==> src/rtl/sync_down_timer.sv <==
// sync_down_timer
// Loadable synchronous down-counter/timer. A programmed value counts down to
// zero, one count per enabled clock. The block flags terminal count with a
// one-cycle tc pulse. In periodic mode it reloads automatically.
//
// Ports:
//   clk         system clock, all state updates on the rising edge
//   reset       asynchronous active-low reset, clears all state
//   load        synchronous load strobe (highest priority)
//   load_val    value captured into both q and the reload register on load
//   start       begin counting from IDLE or restart from DONE
//   stop        abort counting, return to IDLE with q held
//   en          count enable, q decrements only while high in RUN
//   auto_reload 1 = periodic (reload on expiry), 0 = one-shot
//   q           current count value (registered)
//   tc          terminal-count pulse, one clock wide (registered)
//   busy        high while in RUN (registered)
//   done        high while in DONE after a one-shot expiry (registered)
module sync_down_timer #(
    parameter int WIDTH = 12
) (
    input  logic             clk,
    input  logic             reset,
    input  logic             load,
    input  logic [WIDTH-1:0] load_val,
    input  logic             start,
    input  logic             stop,
    input  logic             en,
    input  logic             auto_reload,
    output logic [WIDTH-1:0] q,
    output logic             tc,
    output logic             busy,
    output logic             done
);

    typedef enum logic [1:0] {
        IDLE = 2'd0,
        RUN  = 2'd1,
        DONE = 2'd2
    } state_t;

    localparam logic [WIDTH-1:0] ZERO = '0;
    localparam logic [WIDTH-1:0] ONE  = WIDTH'(1);

    state_t           state;
    state_t           state_next;
    logic [WIDTH-1:0] reload_reg;
    logic [WIDTH-1:0] reload_next;
    logic [WIDTH-1:0] q_next;
    logic             tc_next;

    // Next-state decode. Each edge takes the first matching control in the
    // order load, stop, start, count. A stop always consumes its cycle, so a
    // start on the same edge is dropped even when stop has nothing to abort.
    always_comb begin
        state_next  = state;
        q_next      = q;
        reload_next = reload_reg;
        tc_next     = 1'b0;

        if (load) begin
            q_next      = load_val;
            reload_next = load_val;
            state_next  = IDLE;
        end else if (stop) begin
            if (state != IDLE) begin
                state_next = IDLE;
            end
        end else begin
            case (state)
                IDLE: begin
                    if (start) begin
                        if (q != ZERO) begin
                            state_next = RUN;
                        end else begin
                            tc_next    = 1'b1;
                            state_next = DONE;
                        end
                    end
                end
                DONE: begin
                    if (start) begin
                        q_next = reload_reg;
                        if (reload_reg != ZERO) begin
                            state_next = RUN;
                        end else begin
                            tc_next = 1'b1;
                        end
                    end
                end
                RUN: begin
                    // A start while running has no effect, so counting goes on.
                    if (en) begin
                        if (q > ONE) begin
                            q_next = q - ONE;
                        end else if (q == ONE) begin
                            tc_next = 1'b1;
                            if (auto_reload) begin
                                q_next = reload_reg;
                            end else begin
                                q_next     = ZERO;
                                state_next = DONE;
                            end
                        end else begin
                            // RUN is never entered with q at zero. If it happens
                            // anyway, park in DONE rather than wrap.
                            state_next = DONE;
                        end
                    end
                end
                default: begin
                    state_next = IDLE;
                end
            endcase
        end
    end

    // State registers. busy and done are decoded from the next state, so they
    // change on the same edge as the state itself.
    always_ff @(posedge clk or negedge reset) begin
        if (!reset) begin
            state      <= IDLE;
            q          <= ZERO;
            reload_reg <= ZERO;
            tc         <= 1'b0;
            busy       <= 1'b0;
            done       <= 1'b0;
        end else begin
            state      <= state_next;
            q          <= q_next;
            reload_reg <= reload_next;
            tc         <= tc_next;
            busy       <= (state_next == RUN);
            done       <= (state_next == DONE);
        end
    end

endmodule

==> config.mk <==
export PLATFORM = ihp-sg13g2
export DESIGN_NAME = sync_down_timer
export DESIGN_NICKNAME = d
export VERILOG_FILES = /design/src/rtl/sync_down_timer.sv
export SDC_FILE = /design/constraint.sdc
export NUM_CORES = 1
export LEC_CHECK = 0
export ABC_AREA = 1
export BUFFER_PORTS_ARGS = -buffer_cell sg13g2_buf_2
export CORE_UTILIZATION = 60
export CTS_CLUSTER_SIZE = 8
export DETAILED_ROUTE_END_ITERATION = 12
export PLACE_DENSITY = 0.93
export RECOVER_POWER = 25
export SLEW_MARGIN = 25
export SYNTH_ARGS = -nofsm -noshare
export SYNTH_HDL_FRONTEND = slang
export SYNTH_SLANG_ARGS = --single-unit
==> constraint.sdc <==
create_clock -name clk -period 2 [get_ports clk]
set_input_delay 0.2 -clock clk [delete_from_list [all_inputs] [get_ports clk]]
set_output_delay 0.2 -clock clk [all_outputs]
set_load 0.02 [all_outputs]
==> flow_summary.json, run 1 <==
{
  "fin_util_pct": 71.4,
  "synth-seq-cells": 27,
  "status": "finished, final reports clean",
  "hold_violations": 0,
  "drt_iter0_markers": 95,
  "wl_per_cell_um": 20.4,
  "finalCriticalPeriod_ns": 1.64,
  "dp_hpwl_um": 4650,
  "wl_metal3_um": 2390,
  "grt_max_degree": 9,
  "drc": 0,
  "clk_pin_slew_ns": 0.05,
  "drv_fanout": 0,
  "via_count": 1596,
  "slew_headroom_pct": 89.6,
  "crit_start": "q[0]$_DFFE_PN0P_",
  "htree_levels": 2,
  "hold_end": "reload_reg[5]$_DFFE_PN0P_",
  "grt_antenna_before_repair": 0,
  "ys_seq_area_share_pct": 43.4,
  "crit_fanout": 7,
  "yosysUniqueCellTypes": 25,
  "top_layer": "Metal4",
  "synth.top_cell.area_share_pct": 43.4,
  "cts_tree": "built",
  "synthCells": 232,
  "clock_skew_ns": 0.000658,
  "rows": 18,
  "drt-vias-per-instance": 5.76,
  "cts_buffers": 5,
  "r2r-end": "q[0]$_DFFE_PN0P_",
  "reg2regPathDepth": 11,
  "required_ns": 2.08,
  "hp-start": "load_val[5]",
  "r2r-start": "q[0]$_DFFE_PN0P_",
  "grt_use_total_pct": 7.44,
  "static-leakage-power_uw": 0.100,
  "worst-slew-pin-transition_ns": 0.260,
  "antenna_cells": 0,
  "antenna_left": 0,
  "first_global_vias": 1571,
  "syn_avg_cell_area_um2": 13.1,
  "metal4_length_um": 308,
  "core_um2": 4800,
  "ir_worst_vdd_uv": 2660,
  "die_area_um2": 11300,
  "r2r_slack_ns": 0.36,
  "clk-insertion-delay-late_ns": 0.20,
  "io_buffers": 33,
  "grt-ovfl-total": 0,
  "drt-pass1-iter-count": 4,
  "finalSetupTns_ns": 0,
  "ys_warn_count": 1,
  "hold_path_class": "input pin to flip-flop",
  "die_x_um": 106,
  "cts_resized": 0,
  "cts_root_buf": "buf_4",
  "grt_pass1_wl_um": 9130,
  "finalSetupViolations": 0,
  "clock_path_buffers": 2,
  "period_share_pct": 82.2,
  "die_h_um": 106,
  "area.growth.synth_to_final_pct": 12.3,
  "clkSinkCount": 27,
  "cap_violations": 0,
  "fmax_mhz": 608,
  "cp.arrival_ns": 1.72,
  "netlist_top_cells_area": "dfrbpq_1, nand2_1, nor2_1, nand3_1, inv_1",
  "drive_gt1_share_pct": 14.8,
  "start_util_pct": 63.5,
  "io-pin-count": 34,
  "yosys.area.top_type": "dfrbpq_1",
  "startpoint_type": "flip-flop",
  "hold-path-cell-count": 3,
  "drv_slew": 0,
  "worstSetupPathType": "flip-flop to flip-flop",
  "p_per_area_nw_per_um2": 353,
  "wirelength_um": 5660,
  "globalplace.congestion": 0.455,
  "synth.net_count": 251,
  "metal2Wirelength_um": 2960,
  "rsz0062_at_grt": "no",
  "nNetsFinal": 297,
  "ctsHoldBuffers": 0,
  "cts_setup_buffers": 0,
  "tap-cell-count": 0,
  "syn_area_um2": 3050,
  "cp-end-kind": "flip-flop"
}
## synthesized netlist by cell type
cell type  instances
nand2_1           43
nor2_1            39
inv_1             28
dfrbpq_1          27
nand3_1           17
o21ai_1           15
a21oi_1           13
nor2b_1           10
nand4_1            7
xnor2_1            7
buf_1              3
nor4_1             3
a22oi_1            2
buf_2              2
buf_8              2
nand2_2            2
nand2b_1           2
nand3b_1           2
nor3_1             2
and2_1             1
and3_1             1
buf_4              1
nor2_2             1
nor3_2             1
xor2_1             1
## power breakdown
part | total (uW) | switching, uW | internal (uW)
clock | 206 | 112 | 94.0
sequential | 810 | 29.9 | 780
combinational | 191 | 115 | 76.5
## metal layers
layer   vias up  global-route usage (%)
Metal1      856                       -
Metal2      685                    19.5
Metal3       55                    10.8
Metal4        0                   0.523
Metal5        -                       0
## worst max-delay path by stage
stage                       end
2_1_floorplan  q[1]$_DFFE_PN0P_
3_3_place_gp   q[6]$_DFFE_PN0P_
3_5_place_dp   q[0]$_DFFE_PN0P_
4_1_cts        q[0]$_DFFE_PN0P_
5_1_grt        q[9]$_DFFE_PN0P_
6_report       q[0]$_DFFE_PN0P_
## cell type report
type / count / area (um^2)
fill: 245 / 1380
multi-input combinational: 169 / 1470
sequential: 27 / 1320
clock inverter: 1 / 5.44
inverter: 28 / 152
clock buffer: 5 / 72.6
timing repair buffer: 47 / 399
## cell families (layout without fill, tap and decap cells)
group	Yosys count	in the layout	synth area share (%)
xor+xnor	8	8	3.81
flops	27	27	43.4
buf+inv	36	81	8.33
simple gates	131	131	35.5
compound gates	30	30	9.04
## through the flow
stage	power, uW	cell area, um^2	hold WS (ns)	cells	setup WS, ns
3_5_place_dp	1010	3350	0.298	271	0.405
6_report	1210	3430	0.184	277	0.356
2_1_floorplan	936	3050	0.279	232	0.657
5_1_grt	1260	3430	0.180	277	0.219
3_3_place_gp	1000	3350	0.294	271	0.481
4_1_cts	1210	3430	0.181	277	0.386
## worst max-delay path, stage by stage (launching register included)
cell and delay [ns]:
dfrbpq_1 0.24, nor2_2 0.11, nand3_1 0.24, nor3_2 0.20, nand3_1 0.15, nand2_1 0.07, nand2_2 0.07, buf_1 0.13
buf_1 0.14, o21ai_1 0.07, nor2_1 0.07, nor2_1 0.05
## layout by cell type (no fill, tap or decap), types with 2 or more instances in the layout
master,instances
buf_2,32
inv_1,29
nor3_1,2
buf_1,15
xnor2_1,7
nand2_1,43
nor2b_1,10
dfrbpq_1,27
nand3_1,17
nand3b_1,2
nand2b_1,2
nor4_1,3
nand4_1,7
o21ai_1,15
a22oi_1,2
a21oi_1,13
buf_4,5
nor2_1,39
nand2_2,2
(Power assumes the default switching activity.)
==> inputs of run 2 (changes only) <==
--- a/config.mk
+++ b/config.mk
@@ -7,10 +7,10 @@
 export LEC_CHECK = 0
 export ABC_AREA = 1
 export BUFFER_PORTS_ARGS = -buffer_cell sg13g2_buf_2
-export CORE_UTILIZATION = 60
+export CORE_UTILIZATION = 50
 export CTS_CLUSTER_SIZE = 8
 export DETAILED_ROUTE_END_ITERATION = 12
-export PLACE_DENSITY = 0.93
+export PLACE_DENSITY = 0.83
 export RECOVER_POWER = 25
 export SLEW_MARGIN = 25
 export SYNTH_ARGS = -nofsm -noshare
==> constraint.sdc (replaced) <==
create_clock -name clk -period 1.4 [get_ports clk]
set_input_delay 0.14 -clock clk [delete_from_list [all_inputs] [get_ports clk]]
set_output_delay 0.14 -clock clk [all_outputs]
set_load 0.02 [all_outputs]
==> flow_summary.json, run 2 (synthesis gave the netlist of run 1 again) <==
{
  "hold_path_class": "input pin to flip-flop",
  "r2r-end": "q[8]$_DFFE_PN0P_",
  "globalplace.congestion": 0.471,
  "hp-start": "load_val[4]",
  "wl_per_cell_um": 20.9,
  "drive_gt1_share_pct": 17.6,
  "io-pin-count": 34,
  "wl_metal3_um": 2430,
  "grt_pass1_wl_um": 9730,
  "finalInstanceArea_um2": 3550,
  "drc": 0,
  "path_cells": "inv_1, nand2_1, nor2b_1, nand3b_1, buf_1, nand3_1, buf_1, o21ai_1, nor2_1, nor2_1",
  "worstSetupPathType": "flip-flop to flip-flop",
  "drv_fanout": 0,
  "fillCellCount": 336,
  "p_per_area_nw_per_um2": 489,
  "clk_pin_slew_ns": 0.05,
  "crit_fanout": 7,
  "top_layer": "Metal4",
  "grt-ovfl-total": 0,
  "worst-slew-pin-transition_ns": 0.214,
  "wirelength_um": 6070,
  "metal2Wirelength_um": 3350,
  "grt_use_total_pct": 6.82,
  "cts_buffers": 5,
  "via_count": 1666,
  "ir_worst_vdd_uv": 5040,
  "drt-vias-per-instance": 5.74,
  "placed_area_um2": 3410,
  "first_global_vias": 1663,
  "grt_max_degree": 9,
  "rows": 20,
  "htree_levels": 2,
  "r2r-start": "q[4]$_DFFE_PN0P_",
  "final_cell_mix": "nand2_1, nor2_1, buf_2",
  "startpoint_type": "flip-flop",
  "reg2regPathDepth": 10,
  "status": "finished, final reports clean",
  "finalSetupTns_ns": 0,
  "slew_headroom_pct": 91.5,
  "die_h_um": 113,
  "core_um2": 5880,
  "ctsHoldBuffers": 0,
  "start_util_pct": 51.9,
  "cp-end-kind": "flip-flop",
  "clkSinkCount": 27,
  "drt_iter0_markers": 99,
  "tap-cell-count": 0,
  "fin_util_pct": 60.5,
  "die_x_um": 113,
  "hold_violations": 0,
  "clk-insertion-delay-late_ns": 0.19,
  "grt_antenna_before_repair": 0,
  "area.growth.synth_to_final_pct": 16.5,
  "slowest_delay_ns": 0.23,
  "cts_root_buf": "buf_4",
  "final_common_cell": "nand2_1",
  "r2r_slack_ns": 0.13,
  "required_ns": 1.48,
  "finalCriticalPeriod_ns": 1.27,
  "antenna_left": 0,
  "drv_slew": 0,
  "fmax_mhz": 787,
  "finalSetupViolations": 0,
  "cp.arrival_ns": 1.35,
  "cap_violations": 0,
  "hold_end": "reload_reg[4]$_DFFE_PN0P_",
  "drt-pass1-iter-count": 4,
  "io_buffers": 33,
  "static-leakage-power_uw": 0.159,
  "hold-path-cell-count": 3,
  "clock_path_buffers": 2,
  "antenna_cells": 0,
  "period_share_pct": 90.7,
  "die_area_um2": 12800,
  "slowest_stage": "dfrbpq_1",
  "clock_skew_ns": 0.00285,
  "nNetsFinal": 310,
  "cts_tree": "built",
  "dp_hpwl_um": 4890,
  "metal4_length_um": 294
}
==> run 2: cell types whose count changed in the layout (fill, tap and decap cells not counted), moves of 2 or more <==
cell      previous run  this run
nor2_1              39        37
buf_2               32        35
nor2_2               1         3
dfrbpq_1            27        25
dfrbpq_2             0         2
buf_1               15        23
buf_4                5         7
==> run 2: cell type report <==
class                   instances  area [um^2]  area share [%]
clock inverters                 1         5.44           0.153
multi-input cells             169         1480            41.8
clock buffers                   5         72.6            2.04
repair buffers                 60          513            14.4
flip-flops and latches         27         1330            37.3
inverters                      28          152            4.29
==> run 2: layer usage <==
layer	up-vias	track usage [%]
Metal5	-	0
Metal1	885	-
Metal2	725	18.6
Metal4	0	0.151
Metal3	56	9.66
==> run 2: critical path: cells and delay by family, from the launching register on <==
family,cells,cell delay (ns)
AOI/OAI and AO/OA,1,0.08
buffers and inverters,3,0.33
DFF,1,0.23
and+or+nand+nor,6,0.50
==> run 2: power breakdown <==
part / switching, uW / internal, uW
clock: 158 / 134
combinational: 171 / 118
sequential: 38.8 / 1120
total: 368 / 1370
==> run 2: how the worst max path moves through the flow <==
stage                                  end               start  cells after the start  slack (ns)
after floorplan           q[1]$_DFFE_PN0P_    q[0]$_DFFE_PN0P_                      9        0.06
after global placement    q[3]$_DFFE_PN0P_  state[0]$_DFF_PN0_                     10        0.11
after detailed placement  q[3]$_DFFE_PN0P_  state[0]$_DFF_PN0_                     10        0.08
after CTS                 q[0]$_DFFE_PN0P_    q[0]$_DFFE_PN0P_                     10        0.06
after global routing      q[3]$_DFFE_PN0P_    q[1]$_DFFE_PN0P_                     10      -0.009
final                     q[8]$_DFFE_PN0P_    q[4]$_DFFE_PN0P_                     10        0.13
==> run 2: what timing repair did <==
| item | in CTS | in global routing |
|---|---|---|
| resized for setup | 0 | 12 |
| setup buffers | 0 | 5 |
| endpoints found under the setup margin | 0 | 12 |
==> run 2: stage by stage <==
stage / worst slack, ns / power, uW / hold WS (ns) / instances
CTS: 0.0622 / 1740 / 0.126 / 285
global placement: 0.107 / 1440 / 0.298 / 279
global route: -0.00909 / 1820 / 0.125 / 290
finish: 0.130 / 1740 / 0.126 / 290
floorplan: 0.0572 / 1340 / 0.237 / 232
detailed placement: 0.0843 / 1450 / 0.302 / 279
==> inputs of run 3 (changes only) <==
--- a/config.mk
+++ b/config.mk
@@ -5,9 +5,8 @@
 export SDC_FILE = /design/constraint.sdc
 export NUM_CORES = 1
 export LEC_CHECK = 0
-export ABC_AREA = 1
 export BUFFER_PORTS_ARGS = -buffer_cell sg13g2_buf_2
-export CORE_UTILIZATION = 50
+export CORE_UTILIZATION = 49
 export CTS_CLUSTER_SIZE = 8
 export DETAILED_ROUTE_END_ITERATION = 12
 export PLACE_DENSITY = 0.83
==> flow_summary.json, run 3 <==
{
  "ys_seq_area_share_pct": 48.5,
  "tap-cell-count": 0,
  "crit_buf_inv": 1,
  "core_um2": 5310,
  "slowest_stage": "dfrbpq_1",
  "synth.net_count": 181,
  "metal4_length_um": 408,
  "setup_slack_ns": 0.0558,
  "cts_tree": "built",
  "metal2Wirelength_um": 3100,
  "crit_fanout": 6,
  "clock_path_buffers": 2,
  "syn_area_um2": 2730,
  "static-leakage-power_uw": 0.144,
  "hp-start": "stop",
  "ir_worst_vdd_uv": 3860,
  "cap_violations": 0,
  "synth_ff_type": "dfrbpq_1",
  "clk_pin_slew_ns": 0.05,
  "grt-ovfl-total": 0,
  "dp_hpwl_um": 4730,
  "fmax_mhz": 744,
  "drc": 0,
  "grt_pass1_wl_um": 9770,
  "place_ws_ns": 0.00101,
  "drive_gt1_share_pct": 22.8,
  "grt_max_degree": 9,
  "ys_warn_count": 1,
  "critPathTopFamily": "simple AND/OR/NAND/NOR gates",
  "final_common_cell": "buf_2",
  "start_util_pct": 51.4,
  "htree_levels": 2,
  "globalplace.congestion": 0.520,
  "path_cells": "nor4_2, nand3_1, o21ai_1, and2_2, buf_1, o21ai_1, o21ai_1",
  "worst_hold_slack_ns": 0.0898,
  "rows": 19,
  "hold_path_class": "input pin to flip-flop",
  "finalCriticalPeriod_ns": 1.34,
  "grt_antenna_before_repair": 0,
  "p_per_area_nw_per_um2": 535,
  "drt-vias-per-instance": 6.90,
  "cp.arrival_ns": 1.40,
  "cts_buffers": 5,
  "yosysUniqueCellTypes": 28,
  "wirelength_um": 6010,
  "finalSetupViolations": 0,
  "antenna_left": 0,
  "drv_fanout": 0,
  "via_count": 1511,
  "hold_violations": 0,
  "grt_use_total_pct": 7.24,
  "clk-insertion-delay-late_ns": 0.20,
  "worstSetupPathType": "flip-flop to flip-flop",
  "ctsHoldBuffers": 0,
  "fillCellCount": 289,
  "power.total_uw": 1740,
  "fin_util_pct": 61.1,
  "drt_iter0_markers": 156,
  "antenna_cells": 0,
  "io_buffers": 33,
  "status": "finished, final reports clean",
  "io-pin-count": 34,
  "drt-pass1-iter-count": 4,
  "nNetsFinal": 239,
  "slew_headroom_pct": 90.8,
  "synthCells": 162,
  "slowest_delay_ns": 0.22,
  "r2r-start": "q[3]$_DFFE_PN0P_",
  "syn_avg_cell_area_um2": 16.8,
  "synth-seq-cells": 27,
  "wl_metal3_um": 2510,
  "wl_per_cell_um": 27.4,
  "hold-path-cell-count": 2,
  "reg2regPathDepth": 7,
  "cp_common_cell": "o21ai_1",
  "first_global_vias": 1564,
  "area.growth.synth_to_final_pct": 19.0,
  "die_x_um": 110,
  "synth.most_common_cell": "dfrbpq_1",
  "hold_end": "tc$_DFF_PN0_",
  "worst-slew-pin-transition_ns": 0.231,
  "cts_root_buf": "buf_4",
  "rsz0062_at_grt": "yes",
  "clkSinkCount": 27,
  "startpoint_type": "flip-flop",
  "clock_skew_ns": 0.00623,
  "synth.top_cell.area_share_pct": 48.5,
  "yosys.area.top_type": "dfrbpq_1",
  "netlist_top_cells_area": "dfrbpq_1, o21ai_1, a221oi_1, a21o_1, mux2_1",
  "drv_slew": 0,
  "die_h_um": 110,
  "synthTopCellsByCount": "dfrbpq_1, o21ai_1, a221oi_1, nor2_1",
  "cp-end-kind": "flip-flop",
  "final_cell_mix": "buf_2, dfrbpq_1, o21ai_1, buf_1",
  "die_area_um2": 12000,
  "r2r_slack_ns": 0.06,
  "required_ns": 1.46,
  "period_share_pct": 96.0,
  "r2r-end": "q[2]$_DFFE_PN0P_"
}
==> run 3: metrics by stage <==
stage | TNS, ns | area [um^2] | instances
2_1_floorplan | 0 | 2730 | 162
5_1_grt | -0.0662 | 3250 | 219
6_report | 0 | 3250 | 219
3_3_place_gp | 0 | 3080 | 206
3_5_place_dp | 0 | 3080 | 206
4_1_cts | 0 | 3170 | 213
==> run 3: kinds of logic (layout without fill, tap and decap cells) <==
logic type	after synthesis	in the layout	share of synthesized area, %
multiplexers	6	6	3.99
XOR/XNOR	3	3	1.60
flip-flops	27	27	48.5
buffers and inverters	16	73	4.59
AND/OR/NAND/NOR	61	61	21.3
AO/OA/AOI/OAI	49	49	20.0
==> run 3: worst max-delay path by stage <==
stage                                start               end  cells past startpoint
after floorplan           q[0]$_DFFE_PN0P_  q[0]$_DFFE_PN0P_                      6
after global placement    q[7]$_DFFE_PN0P_  q[0]$_DFFE_PN0P_                      7
after detailed placement  q[7]$_DFFE_PN0P_  q[2]$_DFFE_PN0P_                      7
after CTS                 q[7]$_DFFE_PN0P_  q[2]$_DFFE_PN0P_                      7
after global routing      q[7]$_DFFE_PN0P_  q[5]$_DFFE_PN0P_                      7
final                     q[3]$_DFFE_PN0P_  q[2]$_DFFE_PN0P_                      7
==> run 3: worst register-to-register path, stage by stage (launching register included) <==
cell	delay (ns)
dfrbpq_1	0.22
nor4_2	0.18
nand3_1	0.13
o21ai_1	0.19
and2_2	0.18
buf_1	0.14
o21ai_1	0.10
o21ai_1	0.06
==> run 3: power breakdown <==
group / switching (uW) / internal (uW) / total [uW]
combinational: 153 / 116 / 269
clock: 167 / 134 / 301
sequential: 48.0 / 1120 / 1170
==> run 3: final cells by class <==
cell class | instances | area [um^2] | share of cell area [%]
sequential | 27 | 1320 | 40.8
timing repair buffer | 58 | 504 | 15.5
clock inverter | 1 | 5.44 | 0.168
inverter | 9 | 49.0 | 1.51
multi-input combinational | 119 | 1290 | 39.7
clock buffer | 5 | 72.6 | 2.24
==> run 3: routing by layer <==
metal	up-vias	part of all wire [%]	global-route usage (%)
Metal2	703	52	19.3
Metal3	73	42	10.5
Metal4	0	6.8	0.321
Metal1	735	-	-
Metal5	-	0	0
==> run 3: what timing repair did <==
| action | in CTS | in global routing |
|---|---|---|
| setup buffers | 1 | 6 |
| pin swaps | 1 | 5 |
| resized for setup | 1 | 9 |
| setup endpoints to repair | 5 | 11 |
